[config.mk]
export PLATFORM = ihp-sg13g2
export DESIGN_NAME = cnn_maxpool_flatten
export DESIGN_NICKNAME = d
export VERILOG_FILES = /design/src/rtl/cnn_pkg.sv /design/src/rtl/pool_max4.sv /design/src/rtl/cnn_maxpool_flatten.sv
export SDC_FILE = /design/constraint.sdc
export NUM_CORES = 1
export LEC_CHECK = 0
export BUFFER_PORTS_ARGS = -buffer_cell sg13g2_buf_4
export CORE_ASPECT_RATIO = 0.9
export CORE_UTILIZATION = 45
export CTS_BUF_LIST = sg13g2_buf_16
export CTS_CLUSTER_SIZE = 5
export DETAILED_ROUTE_END_ITERATION = 8
export GPL_ROUTABILITY_DRIVEN = 0
export PLACE_DENSITY = 0.69
export SKIP_CTS_REPAIR_TIMING = 1
export SLEW_MARGIN = 20
export SYNTH_ARGS = -nofsm -noshare
export SYNTH_HDL_FRONTEND = slang
export SYNTH_SLANG_ARGS = --single-unit
export TNS_END_PERCENT = 100
[constraint.sdc]
create_clock -name clk -period 2.5 [get_ports clk]
set_clock_uncertainty 0.1 [all_clocks]
set_input_delay 0.125 -clock clk [delete_from_list [all_inputs] [get_ports clk]]
set_output_delay 0.125 -clock clk [all_outputs]
set_load 0.02 [all_outputs]
[src/rtl/cnn_pkg.sv]
// cnn_pkg: shared definitions for the CNN engine's result-memory bus and the
// maxpool/flatten stage (memory-select encodings, stage FSM states, widths).
package cnn_pkg;

  localparam int CNN_DW = 20;  // signed 4.16 fixed point
  localparam int CNN_AW = 12;  // result-memory address width

  // Result-memory select encodings on csel
  localparam logic [2:0] CSEL_NONE = 3'd0;
  localparam logic [2:0] CSEL_L0K0 = 3'd1;
  localparam logic [2:0] CSEL_L0K1 = 3'd2;
  localparam logic [2:0] CSEL_L1K0 = 3'd3;
  localparam logic [2:0] CSEL_L1K1 = 3'd4;
  localparam logic [2:0] CSEL_L2F  = 3'd5;

  // Maxpool/flatten stage states
  typedef enum logic [2:0] {
    ST_IDLE,
    ST_RD,
    ST_WAIT,
    ST_WL1,
    ST_WL2,
    ST_FIN
  } pool_state_t;

endpackage

[src/rtl/pool_max4.sv]
// pool_max4: running signed-maximum register for one 2x2 pooling window.
// load takes the first sample, update keeps the larger of register and din,
// clear returns the register to zero between runs.
module pool_max4
  import cnn_pkg::*;
#(
  parameter int DW = CNN_DW
) (
  input  logic          clk,
  input  logic          reset,
  input  logic          clear,
  input  logic          load,
  input  logic          update,
  input  logic [DW-1:0] din,
  output logic [DW-1:0] max_val
);

  // Running max: first sample loads, later samples replace only if larger (signed).
  always_ff @(posedge clk or posedge reset) begin
    // NOTE: sequential state uses non-blocking (<=) so every register samples pre-edge values.
    if (reset) begin
      max_val <= '0;
    end else if (clear) begin
      max_val <= '0;
    end else if (load) begin
      max_val <= din;
    end else if (update && ($signed(din) > $signed(max_val))) begin
      max_val <= din;
    end
  end

endmodule

[src/rtl/cnn_maxpool_flatten.sv]
// cnn_maxpool_flatten: 2x2 signed max-pool of the two 64x64 L0 maps into the
// 32x32 L1 maps, optionally also writing the k0/k1-interleaved flatten vector
// to L2. Owns the shared result-memory bus only while busy.
// Optional feature: define FLATTEN_EN to add the WL2 (L2 flatten) write.
module cnn_maxpool_flatten
  import cnn_pkg::*;
#(
  parameter int IMG_W = 64,
  parameter int DW    = CNN_DW,
  parameter int AW    = CNN_AW
) (
  input  logic          clk,
  input  logic          reset,
  input  logic          start,
  output logic          busy,
  output logic          done,
  output logic          crd,
  output logic [AW-1:0] caddr_rd,
  input  logic [DW-1:0] cdata_rd,
  output logic          cwr,
  output logic [AW-1:0] caddr_wr,
  output logic [DW-1:0] cdata_wr,
  output logic [2:0]    csel
);

  localparam int            PW     = $clog2(IMG_W / 2);
  localparam logic [PW-1:0] P_LAST = PW'(IMG_W / 2 - 1);

  pool_state_t   state, state_nx;
  logic [1:0]    q;         // position inside the 2x2 window: q[1]=row, q[0]=col
  logic [PW-1:0] pr, pc;    // pooled row / column
  logic          k;         // kernel
  logic          rd_vld;    // cdata_rd carries the sample requested last cycle
  logic [1:0]    q_d;       // window position of that sample
  logic [DW-1:0] max_val;
  logic          last_win;
  logic          win_wr;    // final write of the current window

  assign last_win = k & (pr == P_LAST) & (pc == P_LAST);

`ifdef FLATTEN_EN
  assign win_wr = (state == ST_WL2);
`else
  assign win_wr = (state == ST_WL1);
`endif

  // State register.
  always_ff @(posedge clk or posedge reset) begin
    if (reset) state <= ST_IDLE;
    else       state <= state_nx;
  end

  // Window position and k/pr/pc loop counters; pc wraps into pr, pr into k.
  always_ff @(posedge clk or posedge reset) begin
    if (reset) begin
      q  <= '0;
      pr <= '0;
      pc <= '0;
      k  <= 1'b0;
    end else if (state == ST_IDLE) begin
      q  <= '0;
      pr <= '0;
      pc <= '0;
      k  <= 1'b0;
    end else begin
      if (state == ST_RD) q <= q + 2'd1;
      if (win_wr) begin
        pc <= pc + PW'(1);
        if (pc == P_LAST) begin
          pr <= pr + PW'(1);
          if (pr == P_LAST) k <= ~k;
        end
      end
    end
  end

  // Read-data alignment: memory returns data one cycle after crd.
  always_ff @(posedge clk or posedge reset) begin
    if (reset) begin
      rd_vld <= 1'b0;
      q_d    <= '0;
    end else begin
      rd_vld <= (state == ST_RD);
      q_d    <= q;
    end
  end

  pool_max4 #(.DW(DW)) u_max (
    .clk     (clk),
    .reset   (reset),
    .clear   (state == ST_IDLE),
    .load    (rd_vld && (q_d == 2'd0)),
    .update  (rd_vld && (q_d != 2'd0)),
    .din     (cdata_rd),
    .max_val (max_val)
  );

  // Next-state and bus outputs; outputs are a pure function of state so reset clears them at once.
  always_comb begin
    // NOTE: every output gets a default first so no path through the case infers a latch.
    state_nx = state;
    busy     = 1'b0;
    done     = 1'b0;
    crd      = 1'b0;
    cwr      = 1'b0;
    caddr_rd = '0;
    caddr_wr = '0;
    cdata_wr = '0;
    csel     = CSEL_NONE;
    case (state)
      ST_IDLE: begin
        if (start) state_nx = ST_RD;
      end
      ST_RD: begin
        busy     = 1'b1;
        crd      = 1'b1;
        csel     = k ? CSEL_L0K1 : CSEL_L0K0;
        caddr_rd = AW'({pr, q[1], pc, q[0]});
        if (q == 2'd3) state_nx = ST_WAIT;
      end
      ST_WAIT: begin
        busy     = 1'b1;
        state_nx = ST_WL1;
      end
      ST_WL1: begin
        busy     = 1'b1;
        cwr      = 1'b1;
        csel     = k ? CSEL_L1K1 : CSEL_L1K0;
        caddr_wr = AW'({pr, pc});
        cdata_wr = max_val;
`ifdef FLATTEN_EN
        state_nx = ST_WL2;
`else
        state_nx = last_win ? ST_FIN : ST_RD;
`endif
      end
      ST_WL2: begin
`ifdef FLATTEN_EN
        busy     = 1'b1;
        cwr      = 1'b1;
        csel     = CSEL_L2F;
        caddr_wr = AW'({pr, pc, k});
        cdata_wr = max_val;
        state_nx = last_win ? ST_FIN : ST_RD;
`else
        state_nx = ST_IDLE;
`endif
      end
      ST_FIN: begin
        done     = 1'b1;
        state_nx = ST_IDLE;
      end
      default: state_nx = ST_IDLE;
    endcase
  end

endmodule

# Word-level counts from Yosys, hierarchy flattened
# Index checks and enable logic that the tools add are counted.
# classes
n_addsub	3
mul	0
n_div	0
n_lt_le_gt_ge	1
eq_ne	9
shift	0
mux	28
n_bitwise	3
n_reduce_logical	15
# op_table
operator	n
$mux 20	4
$mux 5	5
$gt 20x20->1	1
$mux 12	1
$mux 3	4
$pmux 3 s4	1
$add 5x1->5 const B	2
$eq 5x5->1 const B	2
$mux 10	1
$reduce_bool 2->1	5
$mux 1	8
$eq 3x2->1 const B	2
$mux 2	3
$pmux 3 s2	1
$reduce_and 2->1	2
$eq 3x1->1 const B	1
$eq 3x3->1 const B	1
$logic_and 1x1->1	3
$logic_not 3->1	1
$reduce_and 3->1	1
$reduce_bool 3->1	1
$reduce_or 3->1	1
$add 2x1->2 const B	1
$and 1x1->1	2
other kinds (5)	5
# word_totals
reg_bits	39
latchBits	0
ramBits	0
romBits	0
out_inout_bits	51
wordCells	67
n_memories	0

# Logic depth before layout (Yosys ltp)
# Gate-level depths: netlist of run 1.
# depth
ltp_word	6
mapped_depth	9
depth_no_buf	7

# Hierarchy
# A second synthesis of run 1 with hierarchy kept.
# unflattened
hier_cells	319
hier_area_um2	4726.5
# by_module_without_submodules
mod	n_inst	cells_each	area_each_um2	seq_area_each_um2
pool_max4	1	170	2621.8	979.8
cnn_maxpool_flatten	1	149	2104.7	930.8

# Worst setup path after synthesis of run 1
# OpenSTA, ideal clock, no wires.
# synth_path
path_type	reg-to-reg
startpoint	reg u_max.max_val[15]
endpoint	reg u_max.max_val[0]
t_arrival_ps	1197
t_required_ps	2282
slack_ps	1085
path_stages_with_launch	10
n_path_buf	2
synth_period_minus_slack_ps	1415
cell_sequence	dfrbpq_1 -> nand2b_1 -> a221oi_1 -> nor4_1 -> or3_1 -> a221oi_1 -> buf_2 -> nand2_2 -> buf_8 -> mux2_1
# synth_between
elab_chain_len	3
# synth_rtl
element	line_no	text
start: declaration	pool_max4.sv:15	output logic [DW-1:0] max_val
start signal: assignment	pool_max4.sv:26	max_val <= din;
start signal: assignment	pool_max4.sv:28	max_val <= din;
$gt 20x20->1	pool_max4.sv:27	end else if (update && ($signed(din) > $signed(max_val))) begin
$logic_and 1x1->1	pool_max4.sv:27	
$reduce_bool 3->1 (no line)	--	
# No other way between the ends.
# A chain may end at the register's enable or synchronous reset.

# Final worst setup path of run 1
# layout_path
startpoint	reg u_max.max_val[15]
endpoint	reg u_max.max_val[13]
# Same word-level chain as after synthesis.

==> reports/summary.json, run 1 <==
{
  "clock_tree": {
    "cts_buffer_depth": 2,
    "clock_latency_ns": 0.16,
    "cts_buffers": 9,
    "cts.htree.levels": 3,
    "cts_num_sinks": 39,
    "cts_tree": "built",
    "cts_root_buf": "sg13g2_buf_16",
    "clk_pin_slew_ns": 0.02
  },
  "sta": {
    "rsz_0062_raised_after_global_routing": "false",
    "finalMaxSlewViolations": 0,
    "timing.final.setup_violations": 0,
    "max_freq_mhz": 545,
    "final_min_period_over_clock_period_pct": 73.4,
    "number_of_max_fanout_violations_in_the_final_report": 0,
    "period_needed_ns": 1.84,
    "slew_headroom_pct": 81.8,
    "hold_violations": 0,
    "post_route_setup_tns_ns": 0,
    "worstMarginPinSlew_ns": 0.457
  },
  "logic_synthesis": {
    "synth.area.top_cells": "sg13g2_dfrbpq_1 41%, sg13g2_and2_1 5.6%, sg13g2_nor2b_1 5.2%",
    "synth_cells": 325,
    "most_numerous_cell_types_in_the_synthesized_netlist": "39 x sg13g2_dfrbpq_1, 32 x sg13g2_nor2_1, 29 x sg13g2_and2_1",
    "synth_top_flop_cell": "sg13g2_dfrbpq_1",
    "synth_most_common_cell": "sg13g2_dfrbpq_1",
    "yosys_warn_count": 1,
    "netlist_area_mm2": 0.00468,
    "synth-seq-cells": 39,
    "postSynthAreaPerCell_um2": 14.4,
    "share_of_yosys_cell_area_claimed_by_the_top_area_cell_type_pct": 40.8,
    "synth-seq-area-share_pct": 40.8,
    "synth.lib_cells_used.distinct": 28,
    "synthDominantAreaCellType": "sg13g2_dfrbpq_1"
  },
  "setup_path": {
    "r2r-end": "u_max.max_val[13]",
    "critical_path_class": "reg2reg",
    "crit_path_arrival_time_ns": 1.77,
    "critical_path.cell_chain": "nand2b_1 -> a221oi_1 -> nor4_1 -> or3_1 -> a221oi_1 -> buf_1 -> buf_1 -> a21o_1 -> a21oi_1",
    "r2r_setup_slack_ns": 0.66,
    "slowest_delay_ns": 0.27,
    "r2r-start": "u_max.max_val[15]",
    "reg2regPathDepth": 9,
    "crit_path_end_kind": "flip-flop",
    "crit_required_ns": 2.43,
    "worst_path_max_delay_cell": "sg13g2_a221oi_1",
    "crit_path_start_kind": "flip-flop",
    "worstPathMaxFanout": 8
  },
  "detailed_routing": {
    "remaining_drc_errors": 0,
    "detailedRoute.firstPassIterationCount": 4,
    "finalWirelength_mm": 9.58,
    "detail-route-antenna-nets": 0,
    "drtIter0Drc": 115,
    "vias_per_cell": 5.66,
    "detailroute.via_count": 2344,
    "post_drt_wl_per_cell_um": 23.1
  },
  "die": {
    "chip_width_um": 143,
    "floorplan.die.height_um": 132,
    "floorplan.initialDensity_pct": 46.3,
    "design.core.area_mm2": 0.0101,
    "area_enclosed_by_the_die_boundary_mm2": 0.0188,
    "tap-cell-count": 0,
    "std_cell_rows": 25,
    "ios": 74
  },
  "global_routing": {
    "track_usage_pct": 7.27,
    "grt_pass1_wl_mm": 15.5,
    "pin_count_of_the_biggest_net_entering_global_routing": 9,
    "grt_pass1_vias": 2512,
    "antenna_violations_before_repair": 0,
    "grt.overflow.total": 0
  },
  "pwr": {
    "design_power_total_uw": 2090,
    "vdd.ir_drop.worst_uv": 2590,
    "leakagePower_uw": 0.293,
    "power_density_mw_per_mm2": 342
  },
  "placed_design": {
    "dpl.hpwl_mm": 8.00,
    "io_buffer_count": 71
  },
  "run_status": {
    "status": "finished clean"
  },
  "job": {
    "drv.max_cap_violation_count": 0
  },
  "layout": {
    "area_delta_synth_final_pct": 30.9,
    "layout.nets": 438,
    "num_antenna_cells": 0,
    "final_layout_size_suffix_gt1_share_pct": 19.6
  },
  "min_path": {
    "min-delay-start": "cdata_rd[13]",
    "hold_critical_path_depth": 3,
    "holdCritPathClass": "in2reg",
    "timing.hold.worst_endpoint": "u_max.max_val[13]"
  }
}
[kinds of logic (layout without fill, tap and decap cells)]
kind of cell	after synthesis	count (layout)	share of synthesized area (%)
AOI/OAI and AO/OA	47	47	10.6
muxes	11	11	4.26
DFF	39	39	40.8
and+or+nand+nor	163	163	31.0
xor gates and xnor gates	19	19	5.89
buffers and inverters	45	133	7.25
other	1	2	0.155
[per-stage QoR]
step           worst slack, ns  hold slack (ns)  cell area [um^2]  utilization, %  instances
2_1_floorplan             1.08            0.134              4690               -        326
3_3_place_gp             0.754            0.160              5710            56.5        404
3_5_place_dp             0.681            0.162              5710            56.5        404
4_1_cts                  0.664           0.0416              6130            60.6        414
5_1_grt                  0.510           0.0463              6130            60.6        414
6_report                 0.664           0.0503              6130            60.6        414
[worst max-delay path, delay by kind of cell (launching register included)]
kind / cells / cell delay [ns]
buf+inv: 2 / 0.41
compound gates: 4 / 0.67
flops: 1 / 0.19
simple gates: 3 / 0.35
[state kept, by name, summed over array words and instances (netlist names)]
name           count
state              3
u_max.max_val     20
pr                 5
pc                 5
rd_vld             1
q                  2
k                  1
q_d                2
[where the power goes]
| group | internal, uW | switching [uW] | total, uW |
|---|---|---|---|
| Combinational | 148 | 149 | 297 |
| Clock | 523 | 201 | 725 |
| Sequential | 998 | 72.6 | 1070 |
| Total | 1670 | 423 | 2090 |
[worst max-delay path by stage]
stage | startpoint | slack (ns) | end
after floorplan | u_max.max_val[15] | 1.08 | u_max.max_val[0]
after global placement | u_max.max_val[15] | 0.75 | u_max.max_val[11]
after detailed placement | u_max.max_val[15] | 0.68 | u_max.max_val[13]
after CTS | state[0] | 0.66 | cdata_wr[0]
after global routing | u_max.max_val[15] | 0.51 | u_max.max_val[14]
final | u_max.max_val[15] | 0.66 | u_max.max_val[13]
[routing by layer]
metal	up-vias	GRT usage (%)	routed length, um
Metal5	-	0	0
Metal4	0	0	73
Metal3	13	11.3	4010
Metal2	1041	18.5	5500
Metal1	1290	-	-
[layout make-up]
type	count	area [um^2]
clock buffer	9	408
clock inverter	1	5.44
fill	553	3990
inverter	24	131
multi-input combinational	240	2420
sequential	39	1910
tie	2	14.5
timing repair buffer	99	1230
[placed cells by master (no fill, tap or decap), drive strengths merged, types with 2 or more instances in the layout]
| master | instances |
|---|---|
| nand2b | 14 |
| dfrbpq | 39 |
| a21o | 11 |
| nand3 | 17 |
| nor2b | 27 |
| nor3 | 18 |
| a21oi | 22 |
| buf | 108 |
| and2 | 29 |
| xnor2 | 9 |
| o21ai | 8 |
| tielo | 2 |
| nand2 | 9 |
| nor4 | 6 |
| nand3b | 3 |
| nand4 | 5 |
| nor2 | 32 |
| a221oi | 5 |
| mux2 | 11 |
| xor2 | 10 |
| inv | 25 |
Note: power is estimated with default switching activity, not from simulation.
==> inputs of run 2 (changes only) <==
- PLACE_DENSITY: 0.69 -> 0.72
- clock period: 2.5 -> 1.5 ns (I/O delays scaled with it)
==> reports/summary.json, run 2 (synthesis results as in run 1) <==
{
  "detailed_routing": {
    "remaining_drc_errors": {"value": 0, "change": "unchanged"},
    "metal3WireLength": {"value": 4.44, "unit": "mm", "change": "was 4.01 mm"},
    "detailroute.via_count": {"value": 2487, "change": "was 2,344"},
    "detail-route-antenna-nets": {"value": 0, "change": "unchanged"},
    "post_drt_wl_per_cell": {"value": 23.9, "unit": "um", "change": "was 23.1 um"},
    "detailedRoute.firstPassIterationCount": {"value": 4, "change": "unchanged"},
    "drtIter0Drc": {"value": 177, "change": "was 115"},
    "wirelength_metal2": {"value": 5.75, "unit": "mm", "change": "was 5.50 mm"},
    "finalWirelength": {"value": 10.4, "unit": "mm", "change": "was 9.58 mm"},
    "detailroute.wirelength.metal4": {"value": 224, "unit": "um", "change": "was 73 um"},
    "vias_per_cell": {"value": 5.70, "change": "was 5.66"}
  },
  "die": {
    "design.core.area": {"value": 0.0101, "unit": "mm^2", "change": "unchanged"},
    "floorplan.initialDensity": {"value": 46.3, "unit": "%", "change": "unchanged"},
    "tap-cell-count": {"value": 0, "change": "unchanged"},
    "floorplan.die.height": {"value": 132, "unit": "um", "change": "unchanged"},
    "area_enclosed_by_the_die_boundary": {"value": 0.0188, "unit": "mm^2", "change": "unchanged"},
    "ios": {"value": 74, "change": "unchanged"},
    "std_cell_rows": {"value": 25, "change": "unchanged"},
    "chip_width": {"value": 143, "unit": "um", "change": "unchanged"}
  },
  "global_routing": {
    "grt.overflow.total": {"value": 0, "change": "unchanged"},
    "antenna_violations_before_repair": {"value": 0, "change": "unchanged"},
    "pin_count_of_the_biggest_net_entering_global_routing": {"value": 9, "change": "unchanged"},
    "grt_pass1_wl": {"value": 16.3, "unit": "mm", "change": "was 15.5 mm"},
    "track_usage": {"value": 7.52, "unit": "%", "change": "was 7.27%"},
    "grt_pass1_vias": {"value": 2553, "change": "was 2,512"}
  },
  "layout": {
    "final_cell_mix": {"value": "73 x sg13g2_buf_4, 39 x sg13g2_buf_1, 38 x sg13g2_dfrbpq_1", "change": "was 71 x sg13g2_buf_4, 39 x sg13g2_dfrbpq_1, 32 x sg13g2_nor2_1"},
    "post-route-util": {"value": 63.4, "unit": "%", "change": "was 60.6%"},
    "final_layout_size_suffix_gt1_share": {"value": 22.9, "unit": "%", "change": "was 19.6%"},
    "layout.nets": {"value": 460, "change": "was 438"},
    "design_area": {"value": 0.00642, "unit": "mm^2", "change": "was 0.00613 mm^2"},
    "biggestRegsByFlops": {"value": "u_max.max_val x20, pc x5, pr x5", "change": "unchanged"},
    "largest_register_ffs": {"value": 20, "change": "unchanged"},
    "mostFrequentLayoutCell": {"value": "sg13g2_buf_4", "change": "unchanged"},
    "area_delta_synth_final": {"value": 37.1, "unit": "%", "change": "was 30.9%"},
    "num_antenna_cells": {"value": 0, "change": "unchanged"},
    "largest_register": {"value": "u_max.max_val", "change": "unchanged"}
  },
  "sta": {
    "final_min_period_over_clock_period": {"value": 106, "unit": "%", "change": "was 73.4%"},
    "timing.final.setup_violations": {"value": 20, "change": "was 0"},
    "final_layout_worst_hold_slack": {"value": 0.00326, "unit": "ns", "change": "was 0.0503 ns"},
    "slew_headroom": {"value": 90.2, "unit": "%", "change": "was 81.8%"},
    "setup_ws": {"value": -0.0915, "unit": "ns", "change": "was 0.664 ns"},
    "number_of_max_fanout_violations_in_the_final_report": {"value": 0, "change": "unchanged"},
    "hold_violations": {"value": 0, "change": "unchanged"},
    "finalMaxSlewViolations": {"value": 0, "change": "unchanged"},
    "max_freq": {"value": 628, "unit": "MHz", "change": "was 545 MHz"},
    "worstMarginPinSlew": {"value": 0.246, "unit": "ns", "change": "was 0.457 ns"},
    "rsz_0062_raised_after_global_routing": {"value": "true", "change": "was false"},
    "period_needed": {"value": 1.59, "unit": "ns", "change": "was 1.84 ns"}
  },
  "pwr": {
    "power.switching_fraction": {"value": 21.1, "unit": "%", "change": "was 20.2%"},
    "leakagePower": {"value": 0.276, "unit": "uW", "change": "was 0.293 uW"},
    "design_power_total": {"value": 3580, "unit": "uW", "change": "was 2090 uW"},
    "power_density": {"value": 557, "unit": "mW/mm^2", "change": "was 342 mW/mm^2"},
    "share_clk_of_total_power": {"value": 33.9, "unit": "%", "change": "was 34.6%"},
    "vdd.ir_drop.worst": {"value": 4840, "unit": "uV", "change": "was 2590 uV"},
    "p_int": {"value": 2820, "unit": "uW", "change": "was 1670 uW"},
    "power.share.sequential": {"value": 49.9, "unit": "%", "change": "was 51.2%"},
    "p_sw": {"value": 756, "unit": "uW", "change": "was 423 uW"},
    "p_comb_share": {"value": 16.2, "unit": "%", "change": "was 14.2%"}
  },
  "setup_path": {
    "crit_required": {"value": 1.44, "unit": "ns", "change": "was 2.43 ns"},
    "crit_path_end_kind": {"value": "flip-flop", "change": "unchanged"},
    "critical_path_class": {"value": "reg2reg", "change": "unchanged"},
    "worstPathMaxFanout": {"value": 7, "change": "was 8"},
    "crit_path_arrival_time": {"value": 1.53, "unit": "ns", "change": "was 1.77 ns"},
    "crit_path_start_kind": {"value": "flip-flop", "change": "unchanged"}
  },
  "clock_tree": {
    "clock_latency": {"value": 0.16, "unit": "ns", "change": "about the same"},
    "cts_root_buf": {"value": "sg13g2_buf_16", "change": "unchanged"},
    "cts_num_sinks": {"value": 39, "change": "unchanged"},
    "cts_tree": {"value": "built", "change": "unchanged"},
    "cts_buffer_depth": {"value": 2, "change": "unchanged"},
    "clk_pin_slew": {"value": 0.02, "unit": "ns", "change": "about the same"},
    "cts.htree.levels": {"value": 3, "change": "unchanged"},
    "cts_buffers": {"value": 9, "change": "unchanged"}
  },
  "run_status": {
    "violations": "negative setup slack",
    "status": {"value": "finished, violations left", "change": "was finished clean"}
  },
  "job": {
    "drv.max_cap_violation_count": {"value": 0, "change": "unchanged"}
  },
  "placed_design": {
    "dpl.hpwl": {"value": 8.22, "unit": "mm", "change": "was 8.00 mm"},
    "postPlaceCellArea": {"value": 0.00591, "unit": "mm^2", "change": "was 0.00571 mm^2"},
    "io_buffer_count": {"value": 71, "change": "unchanged"}
  },
  "min_path": {
    "holdCritPathClass": {"value": "in2reg", "change": "unchanged"}
  }
}
## run 2: changes by cell type in the layout (fill, tap and decap cells not counted), sizes merged
cell,before,now
dlygate4sd3,0,1
buf,108,129
## run 2: layout make-up
| cell class | instances | area, um^2 |
|---|---|---|
| flip-flops and latches | 39 | 1910 |
| inverters | 24 | 131 |
| multi-input cells | 240 | 2470 |
| tie cells | 2 | 14.5 |
| fillers | 549 | 3700 |
| clock buffers | 9 | 408 |
| clock inverters | 1 | 5.44 |
| repair buffers | 121 | 1480 |
## run 2: critical path: stages, from the launching register on
cell	delay, ns
sg13g2_dfrbpq_1	0.17
sg13g2_nand2b_1	0.10
sg13g2_a221oi_1	0.22
sg13g2_nor4_1	0.10
sg13g2_or3_1	0.16
sg13g2_a221oi_1	0.15
sg13g2_buf_4	0.15
sg13g2_nand2_2	0.08
sg13g2_buf_8	0.10
sg13g2_mux2_1	0.14
## run 2: worst paths after layout
check / slack [ns] / start / end / cells past startpoint
max in group asynchronous: 0.67 / reset / u_max.max_val[4] / 4
hold reg to reg: 0.16 / q[0] / q_d[0] / 0
hold / removal: 0.003 / cdata_rd[12] / u_max.max_val[12] / 3
setup reg to reg: -0.09 / u_max.max_val[15] / u_max.max_val[19] / 9
min in group asynchronous: 0.13 / reset / pr[4] / 2
setup / recovery: -0.09 / u_max.max_val[15] / u_max.max_val[19] / 9
## run 2: metrics by stage
step | worst slack, ns | std cells | TNS, ns
2_1_floorplan | 0.0850 | 326 | 0
3_3_place_gp | 0.00453 | 422 | 0
3_5_place_dp | -0.0373 | 422 | -0.328
4_1_cts | -0.0554 | 432 | -0.456
5_1_grt | -0.220 | 436 | -4.08
6_report | -0.0915 | 436 | -1.40
## run 2: routing by layer
layer   track usage (%)  part of all wire [%]  vias to the layer above
Metal5                0                     0                        -
Metal4           0.0484                   2.2                        0
Metal3             11.7                    43                       46
Metal2             19.0                    55                     1105
Metal1                -                     -                     1336
## run 2: power by group through the flow
| stage | clock network (uW) | logic (uW) | registers (uW) |
|---|---|---|---|
| after CTS | 1230 | 558 | 1780 |
| after floorplan | 0 | 372 | 1760 |
| after global placement | 0 | 539 | 1780 |
| after global routing | 1270 | 637 | 1800 |
| final | 1210 | 579 | 1780 |
| after detailed placement | 0 | 550 | 1790 |
==> inputs of run 3 (changes only) <==
- HOLD_SLACK_MARGIN: unset -> 0.02
==> reports/summary.json, run 3 (synthesis results as in run 1) <==
{
  "setup_path": {
    "critical_path.top_delay_family": {"value": "simple AND/OR/NAND/NOR gates", "change": "unchanged"},
    "critical_path.cell_chain": {"value": "nand2b_1 -> a221oi_1 -> nor4_1 -> or3_1 -> a221oi_1 -> buf_4 -> nand2_2 -> buf_8 -> mux2_1", "change": "unchanged"},
    "r2r-start": {"value": "u_max.max_val[15]", "change": "unchanged"},
    "crit_path_start_kind": {"value": "flip-flop", "change": "unchanged"},
    "reg2regPathDepth": {"value": 9, "change": "unchanged"},
    "r2r-end": {"value": "u_max.max_val[19]", "change": "unchanged"},
    "critPathMostFrequentCell": {"value": "sg13g2_a221oi_1", "change": "unchanged"},
    "slowest_delay": {"value": 0.22, "unit": "ns", "change": "about the same"},
    "critical_path_class": {"value": "reg2reg", "change": "unchanged"},
    "crit_path_arrival_time": {"value": 1.54, "unit": "ns", "change": "was 1.53 ns"},
    "crit_path_end_kind": {"value": "flip-flop", "change": "unchanged"},
    "r2r_setup_slack": {"value": -0.1, "unit": "ns", "change": "was -0.09 ns"},
    "worst-path-buf-inv": {"value": 2, "change": "unchanged"},
    "worst_path_max_delay_cell": {"value": "sg13g2_a221oi_1", "change": "unchanged"},
    "worstPathMaxFanout": {"value": 7, "change": "unchanged"},
    "crit_required": {"value": 1.44, "unit": "ns", "change": "about the same"}
  },
  "global_routing": {
    "track_usage": {"value": 7.52, "unit": "%", "change": "unchanged"},
    "grt_pass1_vias": {"value": 2553, "change": "unchanged"},
    "grt_pass1_wl": {"value": 16.3, "unit": "mm", "change": "unchanged"},
    "antenna_violations_before_repair": {"value": 0, "change": "unchanged"},
    "pin_count_of_the_biggest_net_entering_global_routing": {"value": 9, "change": "unchanged"},
    "grt.overflow.total": {"value": 0, "change": "unchanged"}
  },
  "layout": {
    "register_area": {"value": 0.00191, "unit": "mm^2", "change": "unchanged"},
    "num_antenna_cells": {"value": 0, "change": "unchanged"},
    "layout.nets": {"value": 468, "change": "was 460"},
    "largest_register_ffs": {"value": 20, "change": "unchanged"},
    "area_delta_synth_final": {"value": 39.8, "unit": "%", "change": "was 37.1%"},
    "post-route-util": {"value": 64.7, "unit": "%", "change": "was 63.4%"},
    "final_layout_size_suffix_gt1_share": {"value": 22.5, "unit": "%", "change": "was 22.9%"},
    "final_non_filler_cell_total": {"value": 444, "change": "was 436"},
    "multiInputGateArea": {"value": 0.00247, "unit": "mm^2", "change": "unchanged"},
    "mostFrequentLayoutCell": {"value": "sg13g2_buf_4", "change": "unchanged"},
    "final_cell_mix": {"value": "73 x sg13g2_buf_4, 39 x sg13g2_buf_1, 38 x sg13g2_dfrbpq_1", "change": "unchanged"},
    "fillers": {"value": 537, "change": "was 549"},
    "biggestRegsByFlops": {"value": "u_max.max_val x20, pc x5, pr x5", "change": "unchanged"},
    "largest_register": {"value": "u_max.max_val", "change": "unchanged"}
  },
  "detailed_routing": {
    "finalWirelength": {"value": 10.5, "unit": "mm", "change": "was 10.4 mm"},
    "drtIter0Drc": {"value": 149, "change": "was 177"},
    "detailedRoute.firstPassIterationCount": {"value": 4, "change": "unchanged"},
    "vias_per_cell": {"value": 5.68, "change": "was 5.70"},
    "detail-route-antenna-nets": {"value": 0, "change": "unchanged"},
    "post_drt_wl_per_cell": {"value": 23.7, "unit": "um", "change": "was 23.9 um"},
    "detailroute.via_count": {"value": 2523, "change": "was 2,487"},
    "remaining_drc_errors": {"value": 0, "change": "unchanged"}
  },
  "sta": {
    "setup_ws": {"value": -0.0967, "unit": "ns", "change": "was -0.0915 ns"},
    "rsz_0062_raised_after_global_routing": {"value": "true", "change": "unchanged"},
    "timing.final.setup_violations": {"value": 20, "change": "unchanged"},
    "final_min_period_over_clock_period": {"value": 106, "unit": "%", "change": "about the same"},
    "final_layout_worst_hold_slack": {"value": 0.0201, "unit": "ns", "change": "was 0.00326 ns"},
    "period_needed": {"value": 1.60, "unit": "ns", "change": "was 1.59 ns"},
    "finalMaxSlewViolations": {"value": 0, "change": "unchanged"},
    "number_of_max_fanout_violations_in_the_final_report": {"value": 0, "change": "unchanged"},
    "post_route_setup_tns": {"value": -1.55, "unit": "ns", "change": "was -1.40 ns"},
    "max_freq": {"value": 626, "unit": "MHz", "change": "was 628 MHz"},
    "slew_headroom": {"value": 90.2, "unit": "%", "change": "about the same"},
    "worstMarginPinSlew": {"value": 0.246, "unit": "ns", "change": "about the same"},
    "hold_violations": {"value": 0, "change": "unchanged"}
  },
  "clock_tree": {
    "cts_buffers": {"value": 9, "change": "unchanged"},
    "cts_tree": {"value": "built", "change": "unchanged"},
    "clock_latency": {"value": 0.16, "unit": "ns", "change": "about the same"},
    "cts_root_buf": {"value": "sg13g2_buf_16", "change": "unchanged"},
    "cts_buffer_depth": {"value": 2, "change": "unchanged"},
    "cts_num_sinks": {"value": 39, "change": "unchanged"},
    "clk_pin_slew": {"value": 0.02, "unit": "ns", "change": "about the same"},
    "cts.htree.levels": {"value": 3, "change": "unchanged"}
  },
  "die": {
    "design.core.area": {"value": 0.0101, "unit": "mm^2", "change": "unchanged"},
    "std_cell_rows": {"value": 25, "change": "unchanged"},
    "floorplan.die.height": {"value": 132, "unit": "um", "change": "unchanged"},
    "tap-cell-count": {"value": 0, "change": "unchanged"},
    "area_enclosed_by_the_die_boundary": {"value": 0.0188, "unit": "mm^2", "change": "unchanged"},
    "ios": {"value": 74, "change": "unchanged"},
    "floorplan.initialDensity": {"value": 46.3, "unit": "%", "change": "unchanged"},
    "chip_width": {"value": 143, "unit": "um", "change": "unchanged"}
  },
  "min_path": {
    "timing.hold.worst_endpoint": {"value": "u_max.max_val[9]", "change": "was u_max.max_val[12]"},
    "min-delay-start": {"value": "cdata_rd[9]", "change": "was cdata_rd[12]"},
    "hold_critical_path_depth": {"value": 3, "change": "unchanged"},
    "holdCritPathClass": {"value": "in2reg", "change": "unchanged"}
  },
  "run_status": {
    "status": {"value": "finished, violations left", "change": "unchanged"},
    "violations": {"value": "negative setup slack", "change": "unchanged"}
  },
  "placed_design": {
    "io_buffer_count": {"value": 71, "change": "unchanged"},
    "dpl.hpwl": {"value": 8.22, "unit": "mm", "change": "unchanged"},
    "placed_cells": {"value": 422, "change": "unchanged"}
  },
  "pwr": {
    "power_density": {"value": 548, "unit": "mW/mm^2", "change": "was 557 mW/mm^2"},
    "leakagePower": {"value": 0.271, "unit": "uW", "change": "was 0.276 uW"},
    "vdd.ir_drop.worst": {"value": 4850, "unit": "uV", "change": "was 4840 uV"}
  },
  "job": {
    "drv.max_cap_violation_count": {"value": 0, "change": "unchanged"}
  }
}
==> run 3: changes by cell type in the layout (fill, tap and decap cells not counted), sizes merged <==
cell / before / now
dlygate4sd3: 1 / 9
==> run 3: how the worst max path moves through the flow <==
| stage | cells past startpoint | from | to |
|---|---|---|---|
| 2_1_floorplan | 9 | u_max.max_val[15] | u_max.max_val[0] |
| 3_3_place_gp | 9 | u_max.max_val[15] | u_max.max_val[19] |
| 3_5_place_dp | 9 | u_max.max_val[15] | u_max.max_val[8] |
| 4_1_cts | 9 | u_max.max_val[15] | u_max.max_val[19] |
| 5_1_grt | 9 | u_max.max_val[15] | u_max.max_val[8] |
| 6_report | 9 | u_max.max_val[15] | u_max.max_val[19] |
==> run 3: stage by stage <==
step	area, um^2	power, uW	worst slack [ns]
after CTS	6320	3570	-0.0554
after floorplan	4690	2130	0.0850
after global placement	5910	2320	0.00453
final	6550	3590	-0.0967
after detailed placement	5910	2340	-0.0373
after global routing	6550	3730	-0.221
==> run 3: routing by layer <==
metal	vias to the layer above	wire length, um	track usage, %
Metal1	1353	-	-
Metal2	1125	5830	19.0
Metal3	45	4490	11.7
Metal4	0	211	0.0484
Metal5	-	0	0
==> run 3: final cells by class <==
class	instances	area share, %
Multi-Input combinational cell	240	37.7
Sequential cell	39	29.2
Timing Repair Buffer	129	24.5
Clock buffer	9	6.24
Inverter	24	2.00
Tie cell	2	0.222
Clock inverter	1	0.0831
==> run 3: worst min-delay path: cells and delay by family <==
kind	cells	cell delay, ns
AOI/OAI and AO/OA	1	0.05
buffers and inverters	1	0.07
and+or+nand+nor	1	0.04
==> run 3: report_power, final <==
group | internal, uW | switching, uW | total, uW
sequential | 1670 | 118 | 1780
clock | 872 | 342 | 1210
combinational | 293 | 296 | 589
total | 2830 | 756 | 3590
